## config.mk

```make
export PLATFORM = ihp-sg13g2
export DESIGN_NAME = tick_gen
export DESIGN_NICKNAME = d
export VERILOG_FILES = /design/src/rtl/tick_gen.sv
export SDC_FILE = /design/constraint.sdc
export NUM_CORES = 1
export LEC_CHECK = 0
export BUFFER_PORTS_ARGS = -buffer_cell sg13g2_buf_2
export CORE_ASPECT_RATIO = 0.7
export CORE_MARGIN = 30
export CORE_UTILIZATION = 35
export DETAILED_ROUTE_END_ITERATION = 8
export SLEW_MARGIN = 20
export SYNTH_ARGS = -nofsm -noshare
export SYNTH_HDL_FRONTEND = slang
export SYNTH_SLANG_ARGS = --single-unit
```

## constraint.sdc

```tcl
create_clock -name clk -period 5.45 [get_ports clk]
set_clock_uncertainty 0.2 [all_clocks]
set_input_delay 1.635 -clock clk [delete_from_list [all_inputs] [get_ports clk]]
set_output_delay 1.635 -clock clk [all_outputs]
set_load 0.02 [all_outputs]
```

## src/rtl/tick_gen.sv

```systemverilog
// tick_gen: multi-channel programmable clock-enable generator.
//
// Each channel divides clk by a runtime-programmable divisor D. It emits a
// one-cycle tick every D+1 cycles and a 50 %-duty square wave clkd with
// period 2(D+1). Divisor and control registers share one
// address/din/writeEnable/dout bus.
//
// Ports
//   clk          system clock, rising-edge active
//   rst_n        asynchronous active-low reset
//   address      [0] = 0 DIV / 1 CTRL, [ADDR_W-1:1] = channel number
//   din          write data
//   writeEnable  write strobe
//   dout         registered read data, refreshed every cycle
//   tick         per-channel one-cycle enable pulse
//   clkd         per-channel divided square wave
//
// Register map per channel
//   DIV  (rw)  write loads the shadow divisor; read returns the shadow divisor
//   CTRL (w)   bit0 enable, bit1 restart (self-clearing)
//   CTRL (r)   bit0 enable, bit2 shadow pending
//
// ADDR_W must be at least 2 so that the channel field is non-empty.
module tick_gen #(
    parameter int          CHANNELS    = 4,
    parameter int          WIDTH       = 32,
    parameter int unsigned DEFAULT_DIV = 32'd25_000,
    parameter int          ADDR_W      = 4
) (
    input  logic                clk,
    input  logic                rst_n,
    input  logic [ADDR_W-1:0]   address,
    input  logic [WIDTH-1:0]    din,
    input  logic                writeEnable,
    output logic [WIDTH-1:0]    dout,
    output logic [CHANNELS-1:0] tick,
    output logic [CHANNELS-1:0] clkd
);

    localparam int               CH_W    = ADDR_W - 1;
    localparam logic [WIDTH-1:0] RST_DIV = WIDTH'(DEFAULT_DIV);
    localparam logic [WIDTH-1:0] ONE     = WIDTH'(1'b1);

    // Pack the CTRL read word: enable in bit0, pending in bit2.
    function automatic logic [WIDTH-1:0] ctrl_word(input logic en, input logic pend);
        logic [WIDTH-1:0] w;
        w    = '0;
        w[0] = en;
        w[2] = pend;
        return w;
    endfunction

    logic [CH_W-1:0]                chan_s;
    logic                           ctrl_sel_s;
    logic [CHANNELS-1:0][WIDTH-1:0] rd_word_s;
    logic [WIDTH-1:0]               rd_data_s;
    logic [WIDTH-1:0]               dout_r;

    assign chan_s     = address[ADDR_W-1:1];
    assign ctrl_sel_s = address[0];

    for (genvar c = 0; c < CHANNELS; c++) begin : g_ch
        localparam logic [CH_W-1:0] IDX = CH_W'(c);

        logic [WIDTH-1:0] ctr_r, div_act_r, div_shd_r;
        logic             en_r, pend_r, tick_r, clkd_r;
        logic [WIDTH-1:0] ctr_nx_s, div_act_nx_s, div_shd_nx_s;
        logic             en_nx_s, pend_nx_s, tick_nx_s, clkd_nx_s;
        logic             hit_s, div_wr_s, ctrl_wr_s, run_s, wrap_s;

        // Decode writes to this channel. A CTRL write changes the enable
        // that applies on the same edge, so a disable freezes the counter at
        // its current value.
        always_comb begin
            hit_s     = writeEnable && (chan_s == IDX);
            div_wr_s  = hit_s && !ctrl_sel_s;
            ctrl_wr_s = hit_s && ctrl_sel_s;
            if (ctrl_wr_s) begin
                run_s = din[0];
            end else begin
                run_s = en_r;
            end
            wrap_s = run_s && (ctr_r >= div_act_r);
        end

        // Next-state: restart beats wrap; a wrap picks up a same-cycle DIV
        // write directly so that the write never leaves a stale pending flag.
        always_comb begin
            ctr_nx_s     = ctr_r;
            div_act_nx_s = div_act_r;
            div_shd_nx_s = div_shd_r;
            en_nx_s      = en_r;
            pend_nx_s    = pend_r;
            tick_nx_s    = 1'b0;
            clkd_nx_s    = clkd_r;

            if (ctrl_wr_s) begin
                en_nx_s = din[0];
            end else begin
                en_nx_s = en_r;
            end

            if (div_wr_s) begin
                div_shd_nx_s = din;
            end else begin
                div_shd_nx_s = div_shd_r;
            end

            if (ctrl_wr_s && din[1]) begin
                ctr_nx_s     = '0;
                clkd_nx_s    = 1'b0;
                div_act_nx_s = div_shd_r;
                pend_nx_s    = 1'b0;
            end else if (wrap_s) begin
                ctr_nx_s  = '0;
                tick_nx_s = 1'b1;
                clkd_nx_s = ~clkd_r;
                pend_nx_s = 1'b0;
                if (div_wr_s) begin
                    div_act_nx_s = din;
                end else begin
                    div_act_nx_s = div_shd_r;
                end
            end else begin
                if (run_s) begin
                    ctr_nx_s = ctr_r + ONE;
                end else begin
                    ctr_nx_s = ctr_r;
                end
                if (div_wr_s) begin
                    pend_nx_s = 1'b1;
                end else begin
                    pend_nx_s = pend_r;
                end
            end
        end

        // Channel state registers.
        always_ff @(posedge clk or negedge rst_n) begin
            if (!rst_n) begin
                ctr_r     <= '0;
                div_act_r <= RST_DIV;
                div_shd_r <= RST_DIV;
                en_r      <= 1'b1;
                pend_r    <= 1'b0;
                tick_r    <= 1'b0;
                clkd_r    <= 1'b0;
            end else begin
                ctr_r     <= ctr_nx_s;
                div_act_r <= div_act_nx_s;
                div_shd_r <= div_shd_nx_s;
                en_r      <= en_nx_s;
                pend_r    <= pend_nx_s;
                tick_r    <= tick_nx_s;
                clkd_r    <= clkd_nx_s;
            end
        end

        assign tick[c]      = tick_r;
        assign clkd[c]      = clkd_r;
        assign rd_word_s[c] = ctrl_sel_s ? ctrl_word(en_r, pend_r) : div_shd_r;
    end

    // Read mux; a channel number with no channel behind it reads as zero.
    always_comb begin
        rd_data_s = '0;
        for (int c = 0; c < CHANNELS; c++) begin
            if (chan_s == CH_W'(c)) begin
                rd_data_s = rd_word_s[c];
            end else begin
                rd_data_s = rd_data_s;
            end
        end
    end

    // Read data register, refreshed every cycle.
    always_ff @(posedge clk or negedge rst_n) begin
        if (!rst_n) begin
            dout_r <= '0;
        end else begin
            dout_r <= rd_data_s;
        end
    end

    assign dout = dout_r;

endmodule
```

==> results of run 1 <==
## state kept, by name (all words and copies together) (netlist names)
signal / flops
g_ch.en_r: 4
g_ch.pend_r: 4
g_ch.tick_r: 4
g_ch.div_act_r: 128
g_ch.clkd_r: 4
g_ch.div_shd_r: 128
g_ch.ctr_r: 128
dout: 32
## worst min-delay path by stage
stage,cells past startpoint,start,end
final,2,g_ch[3].pend_r$_DFFE_PN0P_,g_ch[3].pend_r$_DFFE_PN0P_
after global routing,1,g_ch[3].clkd_r$_DFFE_PN0P_,g_ch[3].clkd_r$_DFFE_PN0P_
after detailed placement,1,g_ch[3].clkd_r$_DFFE_PN0P_,g_ch[3].clkd_r$_DFFE_PN0P_
after global placement,1,g_ch[3].clkd_r$_DFFE_PN0P_,g_ch[3].clkd_r$_DFFE_PN0P_
after CTS,2,g_ch[3].pend_r$_DFFE_PN0P_,g_ch[3].pend_r$_DFFE_PN0P_
after floorplan,1,g_ch[3].clkd_r$_DFFE_PN0P_,g_ch[3].clkd_r$_DFFE_PN0P_
## cells by family (layout without fill, tap and decap cells)
group | count (synthesis) | count (layout) | synth area share, %
AOI/OAI and AO/OA | 287 | 287 | 7.45
xor gates and xnor gates | 140 | 140 | 5.10
buffers and inverters | 301 | 381 | 7.11
DFF | 432 | 432 | 53.1
muxes | 239 | 239 | 10.9
and+or+nand+nor | 720 | 720 | 16.3
## where the power goes
| group | internal, uW | switching (uW) | total, uW |
|---|---|---|---|
| logic | 712 | 694 | 1410 |
| clock network | 1730 | 943 | 2680 |
| registers | 5330 | 432 | 5760 |
## cells in the mapped netlist, types with 62 or more instances
cell type	number
nand2_1	111
nand2b_1	82
xnor2_1	88
nor2b_1	74
a22oi_1	71
nor2_1	172
o21ai_1	94
a21oi_1	71
mux2_1	238
inv_1	80
nand3_1	62
dfrbpq_1	432
buf_1	121
## stage by stage
| step | instances | util, % | area [um2] | hold WS, ns | power (uW) |
|---|---|---|---|---|---|
| global route | 2199 | 37.5 | 42200 | 0.105 | 10200 |
| detailed placement | 2134 | 34.9 | 39300 | 0.0861 | 7180 |
| floorplan | 2119 | - | 39800 | 0.0569 | 6750 |
| global placement | 2134 | 34.9 | 39300 | 0.0817 | 7110 |
| CTS | 2199 | 37.5 | 42200 | 0.0939 | 9850 |
| finish | 2199 | 37.5 | 42200 | 0.0935 | 9850 |
## final cells by class
| class | count | area [um2] | share of cell area (%) |
|---|---|---|---|
| clock buffers | 65 | 2950 | 6.98 |
| inverters | 81 | 446 | 1.06 |
| multi-input cells | 1386 | 15800 | 37.5 |
| flip-flops and latches | 432 | 21200 | 50.1 |
| repair buffers | 235 | 1850 | 4.38 |
## layout by cell type (no fill, tap or decap), types with 5 or more instances in the layout
| master | count |
|---|---|
| and4_1 | 18 |
| xnor2_1 | 88 |
| nand2_1 | 111 |
| and2_1 | 47 |
| buf_2 | 80 |
| nor3_1 | 26 |
| or3_1 | 5 |
| buf_16 | 65 |
| buf_1 | 155 |
| nand2b_1 | 82 |
| mux2_1 | 238 |
| o21ai_1 | 94 |
| or2_1 | 10 |
| nor2_1 | 172 |
| nor4_1 | 29 |
| a221oi_1 | 28 |
| and3_1 | 16 |
| a22oi_1 | 71 |
| nand4_1 | 42 |
| nor4_2 | 6 |
| nor2b_1 | 74 |
| inv_1 | 80 |
| dfrbpq_1 | 432 |
| or4_1 | 7 |
| nand3b_1 | 7 |
| a21o_1 | 22 |
| a21oi_1 | 71 |
| xor2_1 | 52 |
| nand3_1 | 62 |
## per-layer routing
layer / global-route usage, % / routed length (um) / vias up
Metal5: 0 / 10 / -
Metal4: 0.171 / 2010 / 4
Metal3: 12.3 / 41900 / 350
Metal2: 14.2 / 38700 / 7216
Metal1: - / - / 7690
## tightest hold or removal path, stage by stage, from the launching register on
cell and delay [ns]:
dfrbpq_1 0.18, inv_1 0.03, a21oi_1 0.05
==> results.md, run 1 <==
* DRT iter0 DRCs at 846
* Slew @ Worst Pin at 0.457 ns
* # rows at 74
* Rel. slew slack at 81.8%
* Status: finished clean
* Final wirelength at 82700 um
* Synth top area share at 53.1%
* Reg-to-reg startpoint: g_ch[1].ctr_r[28]$_DFFE_PN0P_
* Final hold viol count at 0
* # diodes at 0
* Die W at 463 um
* Die Y at 342 um
* Final setup TNS at 0 ns
* Register area share after synthesis at 53.1%
* Tot GR Track Use at 6.64%
* Final setup viols at 0
* IO Pins at 79
* Longest Clk Path Bufs at 3
* Crit-path most repeated cell: buf_1
* Via count at 15300
* Root Driver: buf_16
* Initial antenna violation count at 0
* Element type at the critical path end: flop
* Clk slew on worst S/H paths at 0.02 ns
* Core ar. at 0.113 mm2
* Ys Warns at 1
* First-pass GRT wire length at 123000 um
* Setup ws final at 1.84 ns
* Share of cells above drive strength 1 at 7.28%
* Crit start category: input port
* Primary FF master, synth: dfrbpq_1
* Top cell family by delay on the critical path: compound AO/OA/AOI/OAI gates
* RSZ-0062 raised after global routing: false
* Final HPWL from detailed placement at 66000 um
* CTS tree: built
* CP Depth at 10
* Layout area overhead at 6.06%
* Post-CTS Hold Buffers at 0
* FF-to-FF End: g_ch[1].div_act_r[29]$_DFFE_PN0P_
* Leak pwr at 4.67 uW
* CP Data Arrival Time at 3.57 ns
* Starting density of the core at 35.4%
* Sink Count at 432
* First-pass DRT Iterations at 4
* Slew Viols, Final at 0
* Crit path capture: g_ch[0].div_act_r[22]$_DFFE_PN0P_
* Port Buffers at 78
* Final ANT Viol Nets at 0
* Mapped Avg Cell Area at 18.8 um2
* FF-to-FF setup slack at 2.82 ns
* Crit path max fanout at 8
* H-tree levels at 3
* Global route overflow at 0
* Post-cts sizing count at 0
* Tightest Hold Check Type: flop to flop
* Tcrit/Tclk final at 66.2%
* Fin nets at 2238
* Max VDD drop at 3040 uV
* Synthesized cell area at 0.0398 mm2
* Latest clock arrival within the worst-skew pair at 0.29 ns
* Placer Congestion at 0.478
* Place WS at 1.56 ns
* Cells after Synth at 2119
* Achievable frequency at 0.277 GHz
* PwrDens at 233 mW/mm2
* Post-CTS Setup Repair Bufs at 0
* Post-synth top area cell: dfrbpq_1
* Ranking of synthesized cells by area: dfrbpq_1 (53%), mux2_1 (11%), xnor2_1 (3.2%), nor2_1 (3.1%), buf_1 (2.2%)
* Critical Path Slowest Stage Cell: or3_1
* Worst EP required at 5.41 ns
* Vias in the first global route at 16000
* Maxcap violations at 0
* Fillers at 6783
* R2r worst-path depth at 11
* Critical path class: input port to flop
* Max-fanout violation count at 0
* Crit-path cells: buf_2 -> buf_1 -> or3_1 -> o21ai_1 -> o21ai_1 -> a221oi_1 -> or2_2 -> buf_1 -> buf_1 -> mux2_1
* N_taps at 0
* Vias/cell at 6.94
* Library cells used by synthesis at 38
* DRC Markers at 0
* Pin count of the biggest net entering global routing at 9
* Final min period at 3.61 ns
* FF+latch count, synth at 432
* Mapped Nets at 2158
* WL/cell at 37.6 um
* CTS buffer count at 63
* Crit-path max cell delay at 0.28 ns
* Setup crit start: address[1]
* DIE AREA at 0.159 mm2
* WP buf/inv at 4
(Power assumes the default switching activity.)
==> run 2: changes to the inputs <==
==> constraint.sdc (replaced) <==
create_clock -name clk -period 3 [get_ports clk]
set_clock_uncertainty 0.2 [all_clocks]
set_input_delay 0.9 -clock clk [delete_from_list [all_inputs] [get_ports clk]]
set_output_delay 0.9 -clock clk [all_outputs]
set_load 0.02 [all_outputs]
==> results.md, run 2 (synthesis gave the netlist of run 1 again) <==
* Status: finished clean
* DRC Markers at 0
* Clk slew on worst S/H paths at 0.03 ns
* DRT iter0 DRCs at 749
* Port Buffers at 78
* Crit path max fanout at 7
* First-pass GRT wire length at 123000 um
* Setup crit start: address[1]
* Die Y at 342 um
* Critical Path Slowest Stage Cell: nand4_1
* WL/cell at 36.8 um
* Crit-path cells: buf_2 -> buf_1 -> nand3b_1 -> o21ai_1 -> o21ai_1 -> nor2b_1 -> nand4_1 -> o21ai_1 -> a21o_1
* Crit-path max cell delay at 0.31 ns
* Final setup viols at 0
* Critical path class: input port to flop
* Rel. slew slack at 82.2%
* Tightest Hold Check Type: flop to flop
* Die W at 463 um
* CTS tree: built
* Leak pwr at 4.65 uW
* Longest Clk Path Bufs at 3
* Core ar. at 0.113 mm2
* Slew @ Worst Pin at 0.446 ns
* Metal4 usage at 0.0474%
* Sink Count at 432
* Achievable frequency at 0.380 GHz
* Fin nets at 2276
* DIE AREA at 0.159 mm2
* Latest clock arrival within the worst-skew pair at 0.29 ns
* CP Data Arrival Time at 2.60 ns
* Starting density of the core at 35.4%
* Layout area overhead at 7.10%
* First-pass DRT Iterations at 5
* Vias in the first global route at 16400
* RSZ-0062 raised after global routing: false
* Min-delay src: g_ch[0].pend_r$_DFFE_PN0P_
* Final setup TNS at 0 ns
* FF-to-FF setup slack at 0.45 ns
* Final HPWL from detailed placement at 66300 um
* Crit start category: input port
* WHS Path Cells at 2
* Biggest regs: g_ch.ctr_r (128), g_ch.div_act_r (128), g_ch.div_shd_r (128)
* Max-fanout violation count at 0
* Final ANT Viol Nets at 0
* Crit-path most repeated cell: o21ai_1
* Slew Viols, Final at 0
* PwrDens at 419 mW/mm2
* Tcrit/Tclk final at 87.6%
* Final wirelength at 82300 um
* Reg-to-reg startpoint: g_ch[0].ctr_r[30]$_DFFE_PN0P_
* N_taps at 0
* Post-CTS Setup Repair Bufs at 0
* Maxcap violations at 0
* Commonest non-fill, non-tap cells in the layout: dfrbpq_1 (432), mux2_1 (238), nor2_1 (172)
* Max VDD drop at 8810 uV
* Element type at the critical path end: flop
* IO Pins at 79
* Post-CTS Hold Buffers at 0
* Tot GR Track Use at 6.63%
* Placer Congestion at 0.489
* Share of cells above drive strength 1 at 8.31%
* Most crowded layer after global routing: Metal2
* Via count at 15500
* Pin count of the biggest net entering global routing at 9
* Vias/cell at 6.91
* H-tree levels at 3
* # rows at 74
* Final hold viol count at 0
* Final min period at 2.63 ns
* Root Driver: buf_16
* Worst EP required at 2.97 ns
* Initial antenna violation count at 0
* FF-to-FF End: g_ch[0].div_act_r[0]$_DFFE_PN0P_
* Metal2 Use GR at 14.3%
* Most common cell after layout, fill and taps aside: dfrbpq_1
* R2r worst-path depth at 9
* Global route overflow at 0
* Post-cts sizing count at 0
* Hold_ws at 0.0949 ns
* WHS Endpoint: g_ch[0].pend_r$_DFFE_PN0P_
* # diodes at 0
* Metal3 Track Usage GR at 12.3%
* CTS buffer count at 63
[run 2: routing by layer]
metal / wire (um) / share of wire [%] / vias to the layer above
Metal5: 10 / 0.012 / -
Metal4: 1710 / 2.1 / 2
Metal3: 41500 / 50 / 348
Metal2: 39100 / 48 / 7341
Metal1: - / - / 7773
[run 2: cell type report]
type,count,area (um2)
Clock buffer,65,2950
Fill cell,6773,70000
Inverter,81,446
Multi-Input combinational cell,1386,15800
Sequential cell,432,21200
Timing Repair Buffer,273,2260
[run 2: worst max-delay path: cells and delay by family]
family                 cells  cell delay [ns]
AND/OR/NAND/NOR            3             0.78
buffers and inverters      2             0.20
AO/OA/AOI/OAI              4             0.73
[run 2: metrics by stage]
step                util, %  worst slack, ns  cells  instance area, um2  power (uW)
floorplan                 -            0.454   2119               39800       12300
global placement       35.2            0.208   2172               39700       13000
detailed placement     35.2           0.0805   2172               39700       13100
CTS                    37.9            0.427   2237               42700       17900
global route           37.9            0.219   2237               42700       18500
finish                 37.9            0.371   2237               42700       17900
[run 2: worst max-delay path by stage]
stage	end	slack, ns	depth (start not counted)
4_1_cts	g_ch[3].ctr_r[27]$_DFFE_PN0P_	0.43	9
2_1_floorplan	g_ch[1].ctr_r[30]$_DFFE_PN0P_	0.45	13
3_3_place_gp	g_ch[2].ctr_r[29]$_DFFE_PN0P_	0.21	11
3_5_place_dp	g_ch[3].ctr_r[27]$_DFFE_PN0P_	0.08	9
5_1_grt	g_ch[3].ctr_r[27]$_DFFE_PN0P_	0.22	9
6_report	g_ch[3].ctr_r[27]$_DFFE_PN0P_	0.37	9
[run 2: where the power goes]
group	total [uW]	switching [uW]	internal (uW)
Combinational	2560	1240	1320
Clock	4830	1680	3150
Sequential	10500	787	9680
==> run 3: changes to the inputs <==
--- a/config.mk
+++ b/config.mk
@@ -10,6 +10,7 @@
 export CORE_MARGIN = 30
 export CORE_UTILIZATION = 35
 export DETAILED_ROUTE_END_ITERATION = 8
+export PLACE_DENSITY = 0.56
 export SLEW_MARGIN = 20
 export SYNTH_ARGS = -nofsm -noshare
 export SYNTH_HDL_FRONTEND = slang
==> results.md, run 3 (synthesis gave the netlist of run 1 again) <==
* FF-to-FF End: g_ch[1].div_act_r[17]$_DFFE_PN0P_
* Tcrit/Tclk final at 87.8%
* Crit-path max cell delay at 0.28 ns
* Element type at the critical path end: flop
* Slew Viols, Final at 0
* Post-CTS Setup Repair Bufs at 0
* WL/cell at 38.0 um
* Wl on Metal2 at 40200 um
* WHS Path Cells at 2
* # diodes at 0
* Fillers at 6863
* RSZ-0062 raised after global routing: false
* FF-to-FF setup slack at 0.36 ns
* Biggest regs: g_ch.ctr_r (128), g_ch.div_act_r (128), g_ch.div_shd_r (128)
* DRC Markers at 0
* Min-delay src: g_ch[1].ctr_r[31]$_DFFE_PN0P_
* WP buf/inv at 2
* Rel. slew slack at 79.2%
* Max VDD drop at 7540 uV
* Wire length on Metal3 at 43600 um
* Layout area overhead at 7.04%
* Cell internal pwr at 14100 uW
* Vias/cell at 6.84
* Root Driver: buf_16
* R2r worst-path depth at 10
* Worst EP required at 2.97 ns
* Post-cts sizing count at 0
* Final setup TNS at 0 ns
* Final hold viol count at 0
* Reg power frac at 58.5%
* CP Data Arrival Time at 2.60 ns
* Tightest Hold Check Type: flop to flop
* WHS Endpoint: g_ch[1].ctr_r[31]$_DFFE_PN0P_
* CTS tree: built
* Sw Ratio at 20.9%
* Power share of the clock group at 27.2%
* Achievable frequency at 0.379 GHz
* Initial antenna violation count at 1
* Leak pwr at 4.64 uW
* N_taps at 0
* PwrDens at 419 mW/mm2
* # rows at 74
* CTS buffer count at 63
* Crit-path most repeated cell: or4_1
* Final setup viols at 0
* Commonest non-fill, non-tap cells in the layout: dfrbpq_1 (432), mux2_1 (238), buf_1 (174)
* Placer Congestion at 0.486
* Die Y at 342 um
* Routed Metal4 length at 1280 um
* Crit path max fanout at 7
* Post-CTS Hold Buffers at 0
* First-pass DRT Iterations at 5
* P_sw at 3730 uW
* Die W at 463 um
* Share of cells above drive strength 1 at 8.17%
* Final wirelength at 85100 um
* Maxcap violations at 0
* Tot GR Track Use at 6.87%
* Final min period at 2.64 ns
* Critical Path Slowest Stage Cell: a221oi_1
* Crit start category: flop
* Longest Clk Path Bufs at 3
* Global route overflow at 0
* Final core occ at 37.8%
* Port Buffers at 78
* Fin nets at 2280
* Slew @ Worst Pin at 0.521 ns
* Reg-to-reg startpoint: g_ch[1].ctr_r[30]$_DFFE_PN0P_
* Final HPWL from detailed placement at 68000 um
* H-tree levels at 3
* Final ANT Viol Nets at 0
* Max-fanout violation count at 0
* Vias in the first global route at 16500
* Pin count of the biggest net entering global routing at 9
* Starting density of the core at 35.4%
* Crit-path cells: xnor2_1 -> nand3b_1 -> or4_1 -> or4_1 -> a221oi_1 -> or4_1 -> a21o_1 -> buf_4 -> buf_1 -> mux2_1
* DIE AREA at 0.159 mm2
* First-pass GRT wire length at 126000 um
* Core ar. at 0.113 mm2
* DRT iter0 DRCs at 632
* Most common cell after layout, fill and taps aside: dfrbpq_1
* Clk slew on worst S/H paths at 0.03 ns
* Top cell family by delay on the critical path: simple AND/OR/NAND/NOR gates
* Critical path class: flop to flop
* Latest clock arrival within the worst-skew pair at 0.29 ns
* Via count at 15300
* IO Pins at 79
* Status: finished clean
* Gate power share at 14.3%
* Hold_ws at 0.0983 ns
* Sink Count at 432
## run 3: cell types whose count changed in the layout (fill, tap and decap cells not counted)
cell	previous run	this run
buf_1	167	174
buf_8	5	1
buf_4	3	5
buf_2	98	97
## run 3: per-layer routing
metal | share of wire (%) | global-route usage [%]
Metal3 | 51 | 12.9
Metal2 | 47 | 14.7
Metal4 | 1.5 | 0.0105
Metal5 | 0.047 | 0
## run 3: worst reg2reg max path: cells and delay by family (launching register included)
kind / cells / stage delay [ns]
buf+inv: 2 / 0.36
xor+xnor: 1 / 0.11
mux: 1 / 0.19
simple gates: 4 / 0.90
flops: 1 / 0.22
compound gates: 2 / 0.52
## run 3: through the flow
step	cell area, um2	power, uW	cells	setup WS [ns]
after CTS	42600	17900	2241	0.289
after floorplan	39800	12300	2119	0.454
after global placement	39700	13000	2176	0.209
after global routing	42600	18500	2241	0.112
final	42600	17900	2241	0.365
after detailed placement	39700	13100	2176	0.194
## run 3: how the worst max path moves through the flow
stage                                   from                                end  slack (ns)  cells after the start
3_5_place_dp                      address[1]  g_ch[0].div_act_r[29]$_DFFE_PN0P_        0.19                      9
6_report       g_ch[1].ctr_r[30]$_DFFE_PN0P_  g_ch[1].div_act_r[17]$_DFFE_PN0P_        0.36                     10
2_1_floorplan                     address[0]      g_ch[1].ctr_r[30]$_DFFE_PN0P_        0.45                     13
3_3_place_gp                      address[1]  g_ch[0].div_act_r[27]$_DFFE_PN0P_        0.21                      9
5_1_grt        g_ch[1].ctr_r[27]$_DFFE_PN0P_  g_ch[1].div_act_r[16]$_DFFE_PN0P_        0.11                     10
4_1_cts        g_ch[1].ctr_r[30]$_DFFE_PN0P_  g_ch[1].div_act_r[16]$_DFFE_PN0P_        0.29                     10
## run 3: power by group through the flow
stage	Clock [uW]	Combinational [uW]	Sequential, uW
4_1_cts	4880	2560	10500
5_1_grt	5090	2820	10600
3_3_place_gp	0	2500	10500
6_report	4850	2560	10500
3_5_place_dp	0	2540	10500
2_1_floorplan	0	2140	10100
## run 3: area by class of cell
class | instances | area (um2) | area share (%)
clock buffer | 65 | 2950 | 6.92
inverter | 81 | 446 | 1.05
multi-input combinational | 1386 | 15800 | 37.1
sequential | 432 | 21200 | 49.6
timing repair buffer | 277 | 2240 | 5.25
